### config.mk
export PLATFORM = asap7
export DESIGN_NAME = seg7_scan_decoder
export DESIGN_NICKNAME = d
export VERILOG_FILES = /design/src/rtl/seg7_pkg.sv /design/src/rtl/seg7_glyph_decode.sv /design/src/rtl/seg7_scan_decoder.sv
export SDC_FILE = /design/constraint.sdc
export NUM_CORES = 1
export LEC_CHECK = 0
export BUFFER_PORTS_ARGS = -buffer_cell BUFx3_ASAP7_75t_R
export CAP_MARGIN = 10
export CORE_MARGIN = 1.2
export CORE_UTILIZATION = 45
export CORNER = TC
export DETAILED_ROUTE_END_ITERATION = 12
export GPL_ROUTABILITY_DRIVEN = 0
export PLACE_DENSITY = 0.66
export SLEW_MARGIN = 20
export SYNTH_ARGS = -nofsm -noshare
export SYNTH_HDL_FRONTEND = slang
export SYNTH_SLANG_ARGS = --single-unit
### constraint.sdc
# times in ps, capacitances in fF
create_clock -name FPGA_clk -period 940 [get_ports FPGA_clk]
set_input_delay 94 -clock FPGA_clk [delete_from_list [all_inputs] [get_ports FPGA_clk]]
set_output_delay 94 -clock FPGA_clk [all_outputs]
set_load 5 [all_outputs]
### src/rtl/seg7_pkg.sv
// Shared constants and types for the seven-segment scan decoder.
// Segment patterns are active-low, bit0 = a through bit6 = g.
package seg7_pkg;

   // Pattern with every segment dark
   localparam logic [6:0] SEG_BLANK = 7'h7F;

   // Hex glyph table, indexed by the value each pattern represents
   localparam logic [15:0][6:0] GLYPH_TABLE = {
      7'h0E, 7'h06, 7'h21, 7'h46,   // F E d C
      7'h03, 7'h08, 7'h10, 7'h00,   // b A 9 8
      7'h78, 7'h02, 7'h12, 7'h19,   // 7 6 5 4
      7'h30, 7'h24, 7'h79, 7'h40    // 3 2 1 0
   };

   // One captured digit slot; dot is stored active-high
   typedef struct packed {
      logic [6:0] seg;
      logic       dot;
   } digit_slot_t;

   // True when exactly one active-low strobe bit is asserted
   function automatic logic is_single_strobe(input logic [3:0] strb_n);
      logic [3:0] low;
      low = ~strb_n;
      return (low != 4'h0) && ((low & (low - 4'h1)) == 4'h0);
   endfunction

endpackage

### src/rtl/seg7_glyph_decode.sv
// Combinational lookup of one active-low segment pattern into a hex value.
module seg7_glyph_decode
   import seg7_pkg::*;
(
   input  logic [6:0] seg,
   output logic [3:0] value,
   output logic       ok,
   output logic       blank
);

   // Match the pattern against the glyph table; unknown patterns decode to 0
   always_comb begin
      value = '0;
      ok    = 1'b0;
      blank = (seg == SEG_BLANK);
      for (int unsigned i = 0; i < 16; i++) begin
         if (seg == GLYPH_TABLE[i]) begin
            value = i[3:0];
            ok    = 1'b1;
         end
      end
   end

endmodule

### src/rtl/seg7_scan_decoder.sv
// Recovers the four digits shown on a multiplexed seven-segment display by
// sampling its strobe/segment/dot lines, accepting each digit slot once it is
// stable, and publishing a whole frame once all four slots are captured.
module seg7_scan_decoder #(
   parameter int unsigned STABLE_CYCLES  = 16,
   parameter int unsigned TIMEOUT_CYCLES = 2_000_000
) (
   input  logic       FPGA_clk,
   input  logic       rst,
   input  logic       en,
   input  logic [3:0] LED_enables,
   input  logic [6:0] LED_7,
   input  logic       LED_dot,
   output logic [3:0] digit_0,
   output logic [3:0] digit_1,
   output logic [3:0] digit_2,
   output logic [3:0] digit_3,
   output logic [6:0] raw_0,
   output logic [6:0] raw_1,
   output logic [6:0] raw_2,
   output logic [6:0] raw_3,
   output logic [3:0] dots,
   output logic [3:0] glyph_ok,
   output logic [3:0] blank,
   output logic       frame_valid,
   output logic       stale
);
   import seg7_pkg::*;

   localparam int unsigned STAB_W = $clog2(STABLE_CYCLES + 1);
   localparam int unsigned IDLE_W = $clog2(TIMEOUT_CYCLES + 1);
   localparam logic [STAB_W-1:0] STAB_MAX = STAB_W'(STABLE_CYCLES);
   localparam logic [IDLE_W-1:0] IDLE_MAX = IDLE_W'(TIMEOUT_CYCLES);

   // Input synchronizers
   logic [3:0]        strb_s1, strb_s2;
   logic [6:0]        seg_s1, seg_s2;
   logic              dot_s1, dot_s2;
   logic              en_d;

   // Registered state and its next values
   logic [3:0]        prev_strb, prev_strb_n;
   logic [6:0]        prev_seg, prev_seg_n;
   logic              prev_dot, prev_dot_n;
   logic [STAB_W-1:0] stab_cnt, stab_n;
   logic [IDLE_W-1:0] idle_cnt, idle_n;
   logic [3:0]        captured_mask, mask_n;
   digit_slot_t       shadow [4];
   digit_slot_t       shadow_n [4];
   digit_slot_t       out_slot [4];
   digit_slot_t       out_n [4];
   logic              frame_valid_n, stale_n;

   // Combinational helpers
   logic              sample_valid, same_sample, accept;
   logic [1:0]        slot_idx;
   logic [3:0]        mask_work;
   logic [3:0]        digit_arr [4];

   // Classify the synchronized sample and locate its strobed slot
   always_comb begin
      sample_valid = is_single_strobe(strb_s2);
      same_sample  = (strb_s2 == prev_strb) && (seg_s2 == prev_seg) && (dot_s2 == prev_dot);
      slot_idx     = '0;
      for (int unsigned i = 0; i < 4; i++) begin
         if (!strb_s2[i]) slot_idx = 2'(i);
      end
   end

   // Next-state logic: stability counting, slot acceptance, frame publish, timeout
   always_comb begin
      prev_strb_n   = prev_strb;
      prev_seg_n    = prev_seg;
      prev_dot_n    = prev_dot;
      stab_n        = stab_cnt;
      idle_n        = idle_cnt;
      mask_n        = captured_mask;
      shadow_n      = shadow;
      out_n         = out_slot;
      frame_valid_n = 1'b0;
      stale_n       = stale;
      accept        = 1'b0;
      mask_work     = captured_mask;

      if (en) begin
         prev_strb_n = strb_s2;
         prev_seg_n  = seg_s2;
         prev_dot_n  = dot_s2;

         if (!en_d || !sample_valid) begin
            stab_n = '0;
         end else if (same_sample && (stab_cnt != '0)) begin
            if (stab_cnt != STAB_MAX) stab_n = stab_cnt + STAB_W'(1);
         end else begin
            stab_n = STAB_W'(1);
         end

         // A slot held past the threshold sits at STAB_MAX and is not re-accepted
         accept = en_d && sample_valid && (stab_n == STAB_MAX) &&
                  !(same_sample && (stab_cnt == STAB_MAX));

         // Publish first so a same-cycle acceptance lands in the next frame
         if (captured_mask == 4'hF) begin
            out_n         = shadow;
            frame_valid_n = 1'b1;
            stale_n       = 1'b0;
            mask_work     = '0;
         end

         if (accept) begin
            shadow_n[slot_idx]  = '{seg: seg_s2, dot: ~dot_s2};
            mask_work[slot_idx] = 1'b1;
            idle_n              = '0;
         end else if (idle_cnt != IDLE_MAX) begin
            idle_n = idle_cnt + IDLE_W'(1);
         end

         if (!accept && (idle_n == IDLE_MAX)) begin
            stale_n   = 1'b1;
            mask_work = '0;
         end

         mask_n = mask_work;
      end
   end

   // State registers, including the two-flop input synchronizers
   always_ff @(posedge FPGA_clk or negedge rst) begin
      if (!rst) begin
         strb_s1       <= 4'hF;
         strb_s2       <= 4'hF;
         seg_s1        <= SEG_BLANK;
         seg_s2        <= SEG_BLANK;
         dot_s1        <= 1'b1;
         dot_s2        <= 1'b1;
         en_d          <= 1'b0;
         prev_strb     <= 4'hF;
         prev_seg      <= SEG_BLANK;
         prev_dot      <= 1'b1;
         stab_cnt      <= '0;
         idle_cnt      <= '0;
         captured_mask <= '0;
         for (int unsigned i = 0; i < 4; i++) begin
            shadow[i]   <= '{seg: SEG_BLANK, dot: 1'b0};
            out_slot[i] <= '{seg: SEG_BLANK, dot: 1'b0};
         end
         frame_valid   <= 1'b0;
         stale         <= 1'b1;
      end else begin
         strb_s1       <= LED_enables;
         strb_s2       <= strb_s1;
         seg_s1        <= LED_7;
         seg_s2        <= seg_s1;
         dot_s1        <= LED_dot;
         dot_s2        <= dot_s1;
         en_d          <= en;
         prev_strb     <= prev_strb_n;
         prev_seg      <= prev_seg_n;
         prev_dot      <= prev_dot_n;
         stab_cnt      <= stab_n;
         idle_cnt      <= idle_n;
         captured_mask <= mask_n;
         shadow        <= shadow_n;
         out_slot      <= out_n;
         frame_valid   <= frame_valid_n;
         stale         <= stale_n;
      end
   end

   for (genvar g = 0; g < 4; g++) begin : g_dec
      seg7_glyph_decode u_dec (
         .seg   (out_slot[g].seg),
         .value (digit_arr[g]),
         .ok    (glyph_ok[g]),
         .blank (blank[g])
      );
   end

   assign raw_0   = out_slot[0].seg;
   assign raw_1   = out_slot[1].seg;
   assign raw_2   = out_slot[2].seg;
   assign raw_3   = out_slot[3].seg;
   assign dots    = {out_slot[3].dot, out_slot[2].dot, out_slot[1].dot, out_slot[0].dot};
   assign digit_0 = digit_arr[0];
   assign digit_1 = digit_arr[1];
   assign digit_2 = digit_arr[2];
   assign digit_3 = digit_arr[3];

endmodule

==> results.yml, run 1 <==
sta:
  finalHoldViolations: 0
  final.min_clock_period_ps: 478.6
  timing.final.crit_share_pct: 50.91
  tightest_slew_ps: 247.4
  slew_viol_final: 0
  setup_viol: 0
  fmax_mhz: 2090
  setup_tns_ps: 0
  finClkSkew_ps: 5.584
  relSlewSlack_pct: 22.70
  rsz0062_at_grt: "false"
  hold_ws_ps: 8.499
layout:
  antennaDiodeCount: 0
  layout_common_cells: "133 x DFFASRHQNx1, 133 x TIEHIx1, 76 x INVx1"
  fillCellCount: 1214
  drive_gt1_share_pct: 28.83
  synthToLayoutAreaGrowth_pct: 15.95
  num-nets-final: 928
clock_tree:
  cts_tree: "done"
  postCtsSetupRepairBufs: 0
  numCtsBuffers: 17
  cts.sinks: 133
  cts_max_level: 4
  cts_hold_buffers: 0
  cts_resized: 0
  root_buffer: "BUFx4"
  clkLatencyLatePin_ps: 84
  clock_path_buffers: 2
  clk_pin_slew_ps: 17
grt:
  grt_pass1_vias: 6295
  grt_pass1_wl_um: 3223
  grt.total_usage_pct: 7.591
  grt-ovfl-total: 0
  grt_max_degree: 89
drt:
  via_per_inst: 6.955
  drtIter0Drc: 189
  num_vias: 7219
  drc_errors: 0
  ant_nets: 0
  m3_length_um: 904
  drt_pass1_iterations: 4
  drt-m2-wl_um: 852
  wl_m4_um: 149
  totalWireLength_um: 1952
  wire_per_inst_um: 1.881
logic_synthesis:
  netlist.area_leader.share_pct: 47.25
  synth_cell_types: 38
  yosys-top-cells-area: "DFFASRHQNx1 47%, OA21x2 6.0%, AND2x2 4.4%"
  synth_async_sr_flop_share_pct: 100.0
  synth_cells: 738
  ys_seq_elements: 133
  ys.warnings.count: 1
  seq_area_frac_synth_pct: 47.25
  yosysTopAreaCell: "DFFASRHQNx1"
  syn_area_per_cell_um2: 0.1446
  synthesis.area_um2: 106.7
  synth_flop_cell: "DFFASRHQNx1"
placed_design:
  dp_hpwl_um: 1411
  numPortBuffers: 72
critical_path:
  path_class: "flip-flop to output pin"
  critical_path_required_ps: 846
  cpMostUsedCell: "OR4x1"
  start_kind: "flip-flop"
  cp-end-kind: "output pin"
  slowest_delay_ps: 85
  crit_family: "simple AND/OR/NAND/NOR gates"
  cp_slowest_cell: "DFFASRHQNx1"
  critical_path_arrival_ps: 385
  critical_path.max_fanout: 9
  crit_buf_inv: 2
  crit_chain: "INVx1 > AND3x1 > OA211x2 > OA21x2 > OR4x1 > OR4x1 > BUFx3"
power_and_ir_drop:
  p_leak_nw: 96.82
  vdd_drop_max_uv: 1126
  p_comb_share_pct: 26.1
  sequentialPowerShare_pct: 40.2
  p_per_area_mw_per_mm2: 3977
  clockPowerShare_pct: 33.7
  swShare_pct: 35.92
  p_int_mw: 0.3152
  switchingPower_mw: 0.1767
worst_hold_path:
  hold_class: "input pin to flip-flop"
floorplan:
  start_util_pct: 46.01
  io_pins: 73
  fp.coreArea_um2: 231.9
  die_w_um: 17.80
  die_h_um: 17.80
  dieArea_um2: 316.8
  rows: 56
flow_run:
  max_cap_violations: 0
status:
  outcome: "finished clean"
[final timing paths]
check | start | endpoint | slack [ps] | depth (start not counted)
max in group asynchronous | rst | shadow[17] | 700 | 2
max | raw_1[2] | glyph_ok[1] | 461 | 7
min | LED_7[2] | seg_s1[2] | 8 | 1
min in group asynchronous | rst | shadow[24] | 44 | 1
min reg2reg | seg_s1[6] | seg_s2[6] | 45 | 1
max reg2reg | strb_s2[2] | shadow[24] | 474 | 7
[Yosys cell counts, types with 6 or more instances]
cell type	instances
DFFASRHQNx1	133
INVx1	76
OA21x2	63
AND2x2	54
NAND2x1	49
AND3x1	43
BUFx2	41
AO21x1	38
AOI21x1	36
AND4x1	31
OR3x1	26
OR4x1	22
NOR2x1	19
OAI21x1	17
XOR2x2	13
AND5x1	11
OR2x2	11
OR5x1	7
BUFx3	6
OA211x2	6
[metal layers]
metal / track usage, % / vias to the layer above / part of all wire (%)
M3: 13.55 / 388 / 46
M7: 0 / - / 0
M6: 0 / 0 / 0
M5: 1.979 / 0 / 2.3
M4: 1.973 / 46 / 7.6
M2: 20.06 / 4030 / 44
M1: - / 2755 / -
[cell families (layout without fill, tap and decap cells)]
family                 Yosys count  after routing  share of synthesized area, %
XOR/XNOR                        20             20                         3.034
buffers and inverters          127            183                         6.955
flip-flops                     133            133                         47.25
AND/OR/NAND/NOR                281            281                         24.84
AO/OA/AOI/OAI                  176            176                         17.87
other                            1            133                       0.04099
[power groups by stage]
stage	Combinational, mW	Sequential (mW)	Clock [mW]
4_1_cts	0.129	0.197	0.168
3_5_place_dp	0.129	0.201	0
5_1_grt	0.135	0.200	0.173
3_3_place_gp	0.128	0.201	0
6_report	0.128	0.198	0.166
2_1_floorplan	0.114	0.186	0
[through the flow]
stage                     cells  utilization, %  total power [mW]  cell area, um^2  setup slack, ps
after floorplan             870               -            0.3004            112.5            522.8
after global placement     1006           51.01            0.3287            118.3            479.9
after detailed placement   1006           51.01            0.3293            118.3            480.2
after CTS                  1038           53.35            0.4942            123.7            460.7
after global routing       1038           53.35            0.5081            123.7            448.8
final                      1038           53.35            0.4920            123.7            461.4
[layout make-up]
class                   instances  area [um^2]  share of cell area [%]
well taps                     112        3.266                   2.640
flip-flops and latches        133        50.42                   40.75
repair buffers                 75        6.634                   5.362
tie cells                     133        5.817                   4.702
clock inverters                11        1.516                   1.226
multi-input cells             477        48.81                   39.46
clock buffers                  21        3.922                   3.170
inverters                      76        3.324                   2.687
[worst register-to-register path: cells and delay by family (launching register included)]
kind / cells / stage delay [ps]
flops: 1 / 87
compound gates: 1 / 24
xor+xnor: 1 / 38
simple gates: 5 / 297
[state kept, by name, summed over array words and instances (netlist names), 5 cells and up]
name,count
raw_0,7
seg_s1,7
raw_3,7
stab_cnt,5
idle_cnt,21
prev_seg,7
raw_1,7
shadow,32
raw_2,7
seg_s2,7
No activity file was read; power rests on OpenSTA's default activity.
==> run 2, diff against run 1 <==
==> constraint.sdc (replaced) <==
# times in ps, capacitances in fF
create_clock -name FPGA_clk -period 495 [get_ports FPGA_clk]
set_input_delay 49.5 -clock FPGA_clk [delete_from_list [all_inputs] [get_ports FPGA_clk]]
set_output_delay 49.5 -clock FPGA_clk [all_outputs]
set_load 5 [all_outputs]
==> run 2 against run 1 <==
Effect of this change: critical path depth stayed put; flip-flop and latch count did not move; routed wire length grew 0.82%; combinational power rose by 95%; cell count is 4.0% higher; first-iteration DRC count fell by 29%; global-route usage grew 0.066 points; die area stayed put; clock power rose by 89%; clock skew up 0.47 ps; register-to-register slack got worse by 390 ps; hold slack worse by 0.41 ps; largest cell class unchanged.
==> results.yml, run 2 (synthesis results as in run 1) <==
floorplan:
  fp.coreArea_um2: 231.9
  dieArea_um2: 316.8
  rows: 56
  die_h_um: 17.80
  start_util_pct: 46.01
  die_w_um: 17.80
  io_pins: 73
drt:
  drt_pass1_iterations: 2
  wire_per_inst_um: 1.822
  totalWireLength_um: 1968
  drtIter0Drc: 134
  wl_m4_um: 126
  num_vias: 7428
  via_per_inst: 6.878
  drt-m2-wl_um: 851
  m3_length_um: 952
  drc_errors: 0
  ant_nets: 0
sta:
  timing.final.crit_share_pct: 88.44
  finalHoldViolations: 0
  rsz0062_at_grt: "false"
  hold_ws_ps: 8.087
  setup_viol: 0
  finClkSkew_ps: 6.055
  slew_viol_final: 0
  tightest_slew_ps: 178.7
  fmax_mhz: 2284
  final.min_clock_period_ps: 437.8
  setup_tns_ps: 0
  relSlewSlack_pct: 44.14
layout:
  num-nets-final: 970
  fin_area_um2: 126.9
  reg.largest.list: "shadow (32), idle_cnt (21)"
  drive_gt1_share_pct: 31.92
  final_cells: 1080
  top_register: "shadow"
  layout_common_cells: "133 x DFFASRHQNx1, 133 x TIEHIx1, 76 x INVx1"
  antennaDiodeCount: 0
  largest_reg_flops: 32
  synthToLayoutAreaGrowth_pct: 18.98
clock_tree:
  root_buffer: "BUFx4"
  clock_path_buffers: 2
  cts_max_level: 4
  postCtsSetupRepairBufs: 0
  clk_pin_slew_ps: 15
  cts_resized: 0
  numCtsBuffers: 17
  clkLatencyLatePin_ps: 85
  cts_tree: "done"
  cts.sinks: 133
power_and_ir_drop:
  p_per_area_mw_per_mm2: 7393
  p_leak_nw: 100.2
  vdd_drop_max_uv: 2264
  power.total_mw: 0.9386
flow_run:
  max_cap_violations: 0
critical_path:
  slowest_delay_ps: 84
  critical_path_arrival_ps: 388
  cp-end-kind: "output pin"
  critical_path_required_ps: 446
  cp_slowest_cell: "DFFASRHQNx1"
  start_kind: "flip-flop"
  crit_chain: "INVx1 > AND3x1 > OA211x2 > OA21x2 > OR4x1 > OR4x1 > BUFx3"
  critical_path.max_fanout: 9
  cpMostUsedCell: "OR4x1"
  path_class: "flip-flop to output pin"
grt:
  grt_max_degree: 71
  grt_pass1_vias: 6614
  grt-ovfl-total: 0
  grt_pass1_wl_um: 3259
  grt.total_usage_pct: 7.657
placed_design:
  placed_cell_area_um2: 118.7
  dp.cells: 1010
  dp_hpwl_um: 1396
  numPortBuffers: 72
status:
  outcome: "finished clean"
worst_hold_path:
  hold_class: "input pin to asynchronous set/reset pin"
[run 2: layout make-up]
cell class	instances	area [um^2]
Clock buffer	21	3.893
Clock inverter	11	1.545
Fill cell	1231	104.9
Inverter	76	3.324
Multi-Input combinational cell	477	48.81
Sequential cell	133	50.42
Tap cell	112	3.266
Tie cell	133	5.817
Timing Repair Buffer	117	9.871
[run 2: layer usage]
layer / GRT usage [%] / share of wire [%]
M5: 1.878 / 1.9
M2: 19.40 / 43
M3: 14.62 / 48
M7: 0 / 0
M4: 1.766 / 6.4
M6: 0 / 0
[run 2: worst paths after layout]
path                          endpoint  cells past startpoint           start  slack [ps]
max                        glyph_ok[1]                      7        raw_1[2]          57
min                        idle_cnt[7]                      2             rst           8
max reg2reg                 shadow[24]                      7      strb_s2[2]          83
min reg2reg                  seg_s2[3]                      1       seg_s1[3]          43
max in group asynchronous   shadow[25]                      3             rst         334
min in group FPGA_clk       strb_s1[2]                      4  LED_enables[2]          15
[run 2: worst max-delay path, delay by kind of cell (launching register included)]
family                 cells  cell delay [ps]
buffers and inverters      2               58
AO/OA/AOI/OAI              2               61
AND/OR/NAND/NOR            3              100
flip-flops                 1               84
[run 2: report_power, final]
group | internal (mW) | leakage [nW] | switching (mW)
sequential | 0.316 | 24.9 | 0.0596
combinational | 0.113 | 68.3 | 0.135
clock | 0.173 | 7.11 | 0.141
total | 0.602 | 100 | 0.336
[run 2: repair_timing]
action,CTS,global route
setup endpoints to repair,0,0
hold buffers,38,0
endpoints found under the hold margin,30,0
[run 2: per-stage QoR]
| stage | util, % | setup slack [ps] |
|---|---|---|
| after floorplan | - | 122.3 |
| after global placement | 51.21 | 90.32 |
| after detailed placement | 51.21 | 86.62 |
| after CTS | 54.75 | 56.50 |
| after global routing | 54.75 | 41.73 |
| final | 54.75 | 57.22 |
==> run 3, diff against run 2 <==
--- a/config.mk
+++ b/config.mk
@@ -7,6 +7,7 @@
 export LEC_CHECK = 0
 export BUFFER_PORTS_ARGS = -buffer_cell BUFx3_ASAP7_75t_R
 export CAP_MARGIN = 10
+export CORE_ASPECT_RATIO = 0.6
 export CORE_MARGIN = 1.2
 export CORE_UTILIZATION = 45
 export CORNER = TC
==> run 3 against run 2 <==
Effect of this change: die area is 0.76% higher; combinational power barely moved; non-clock buffer count grew 3; clock power up 4%; power increased by 2.0%; hold slack gained 5.1 ps; sequential share of layout area rose by 0.22 points; routed wire length grew 8.7%; largest cell class unchanged.
==> results.yml, run 3 (synthesis results as in run 1) <==
grt:
  grt.total_usage_pct: 8.159
  grt_pass1_vias: 6638
  grt_max_degree: 66
  grt_pass1_wl_um: 3407
  grt-ovfl-total: 0
placed_design:
  numPortBuffers: 72
  dp_hpwl_um: 1520
critical_path:
  crit_chain: "INVx1 > AND3x1 > OA211x2 > OA21x2 > OR4x1 > OR4x1 > BUFx3"
  critical_path_arrival_ps: 387
  slowest_delay_ps: 85
  r2r_cells: 7
  cp_num_cells: 7
  critical_path_required_ps: 446
  r2r-start: "strb_s2[2]"
  rrSetupSlack_ps: 85
  path_class: "flip-flop to output pin"
  cp_slowest_cell: "DFFASRHQNx1"
  crit_buf_inv: 2
  start_kind: "flip-flop"
  critical_path.max_fanout: 9
  crit_family: "simple AND/OR/NAND/NOR gates"
  cpMostUsedCell: "OR4x1"
  cp-end-kind: "output pin"
  r2r-end: "captured_mask[0]"
sta:
  finalHoldViolations: 0
  slew_viol_final: 0
  timing.final.crit_share_pct: 88.27
  final.min_clock_period_ps: 436.9
  tightest_slew_ps: 161.5
  setup_tns_ps: 0
  fmax_mhz: 2289
  setup_viol: 0
  relSlewSlack_pct: 49.53
  finClkSkew_ps: 5.579
  rsz0062_at_grt: "false"
clock_tree:
  cts.sinks: 133
  root_buffer: "BUFx4"
  cts_tree: "done"
  clkLatencyLatePin_ps: 85
  postCtsSetupRepairBufs: 0
  cts_max_level: 4
  clk_pin_slew_ps: 14
  numCtsBuffers: 17
  clock_path_buffers: 2
  cts_resized: 0
floorplan:
  dieArea_um2: 319.2
  die_h_um: 14.33
  rows: 43
  die_w_um: 22.28
  io_pins: 73
  start_util_pct: 46.37
  fp.coreArea_um2: 230.1
layout:
  largest_reg_flops: 32
  top_register: "shadow"
  reg.largest.list: "shadow (32), idle_cnt (21)"
  antennaDiodeCount: 0
  postLayoutCoreUtil_pct: 54.86
  drive_gt1_share_pct: 32.13
  num-nets-final: 973
  layout_common_cells: "133 x DFFASRHQNx1, 133 x TIEHIx1, 76 x INVx1, 76 x BUFx3, 63 x OA21x2"
  synthToLayoutAreaGrowth_pct: 18.31
drt:
  drt_pass1_iterations: 4
  drc_errors: 0
  via_per_inst: 7.351
  ant_nets: 0
  drtIter0Drc: 219
  num_vias: 7770
  wire_per_inst_um: 2.024
  totalWireLength_um: 2139
power_and_ir_drop:
  p_per_area_mw_per_mm2: 7581
  vdd_drop_max_uv: 2460
  p_leak_nw: 100.9
flow_run:
  max_cap_violations: 0
status:
  outcome: "finished clean"
worst_hold_path:
  hold_class: "input pin to asynchronous set/reset pin"
## run 3: cell count changes in the layout (fill, tap and decap cells not counted), sizes merged
cell / delta
INV: -4
CKINVDC: -2
BUF: +9
## run 3: metal layers
metal	vias up	part of all wire, %	routed length (um)	global-route usage [%]
M5	4	3.1	67	2.713
M4	77	11	238	2.723
M2	4281	45	955	22.50
M7	-	0	0	0
M3	565	41	876	12.70
M6	0	0.047	1	0
M1	2843	-	-	-
## run 3: metrics by stage
| stage | std cells | instance area, um^2 | hold slack (ps) | power, mW | setup WS [ps] |
|---|---|---|---|---|---|
| 2_1_floorplan | 870 | 112.5 | 22.83 | 0.5704 | 122.3 |
| 3_3_place_gp | 985 | 118.1 | 46.95 | 0.6281 | 90.98 |
| 3_5_place_dp | 985 | 118.1 | 47.18 | 0.6285 | 87.05 |
| 4_1_cts | 1057 | 126.2 | 10.40 | 0.9592 | 55.81 |
| 5_1_grt | 1057 | 126.2 | 8.506 | 0.9865 | 45.07 |
| 6_report | 1057 | 126.2 | 13.14 | 0.9570 | 58.08 |
## run 3: worst register-to-register path: cells and delay by family (launching register included)
family / cells / stage delay [ps]
AO/OA/AOI/OAI: 1 / 41
XOR/XNOR: 1 / 38
flip-flops: 1 / 88
AND/OR/NAND/NOR: 5 / 223
## run 3: worst max-delay path by stage
stage	start	end	slack, ps
2_1_floorplan	raw_1[2]	glyph_ok[1]	122
3_3_place_gp	strb_s2[2]	captured_mask[3]	91
3_5_place_dp	strb_s2[2]	captured_mask[3]	87
4_1_cts	raw_1[2]	glyph_ok[1]	56
5_1_grt	raw_1[2]	glyph_ok[1]	45
6_report	raw_1[2]	glyph_ok[1]	58
## run 3: timing repair
action                                 CTS  global route
setup endpoints to repair                0             0
hold buffers                            40             0
endpoints found under the hold margin   39             0
## run 3: cell type report
class | count | area, um^2
clock buffer | 27 | 4.826
inverter | 76 | 3.324
fill | 1235 | 103.9
multi-input combinational | 477 | 48.81
clock inverter | 5 | 0.4082
tie | 133 | 5.817
timing repair buffer | 120 | 10.12
tap | 86 | 2.508
sequential | 133 | 50.42
## run 3: where the power goes
group          switching (mW)  internal (mW)
logic                   0.138          0.114
clock network           0.128          0.200
registers              0.0616          0.316
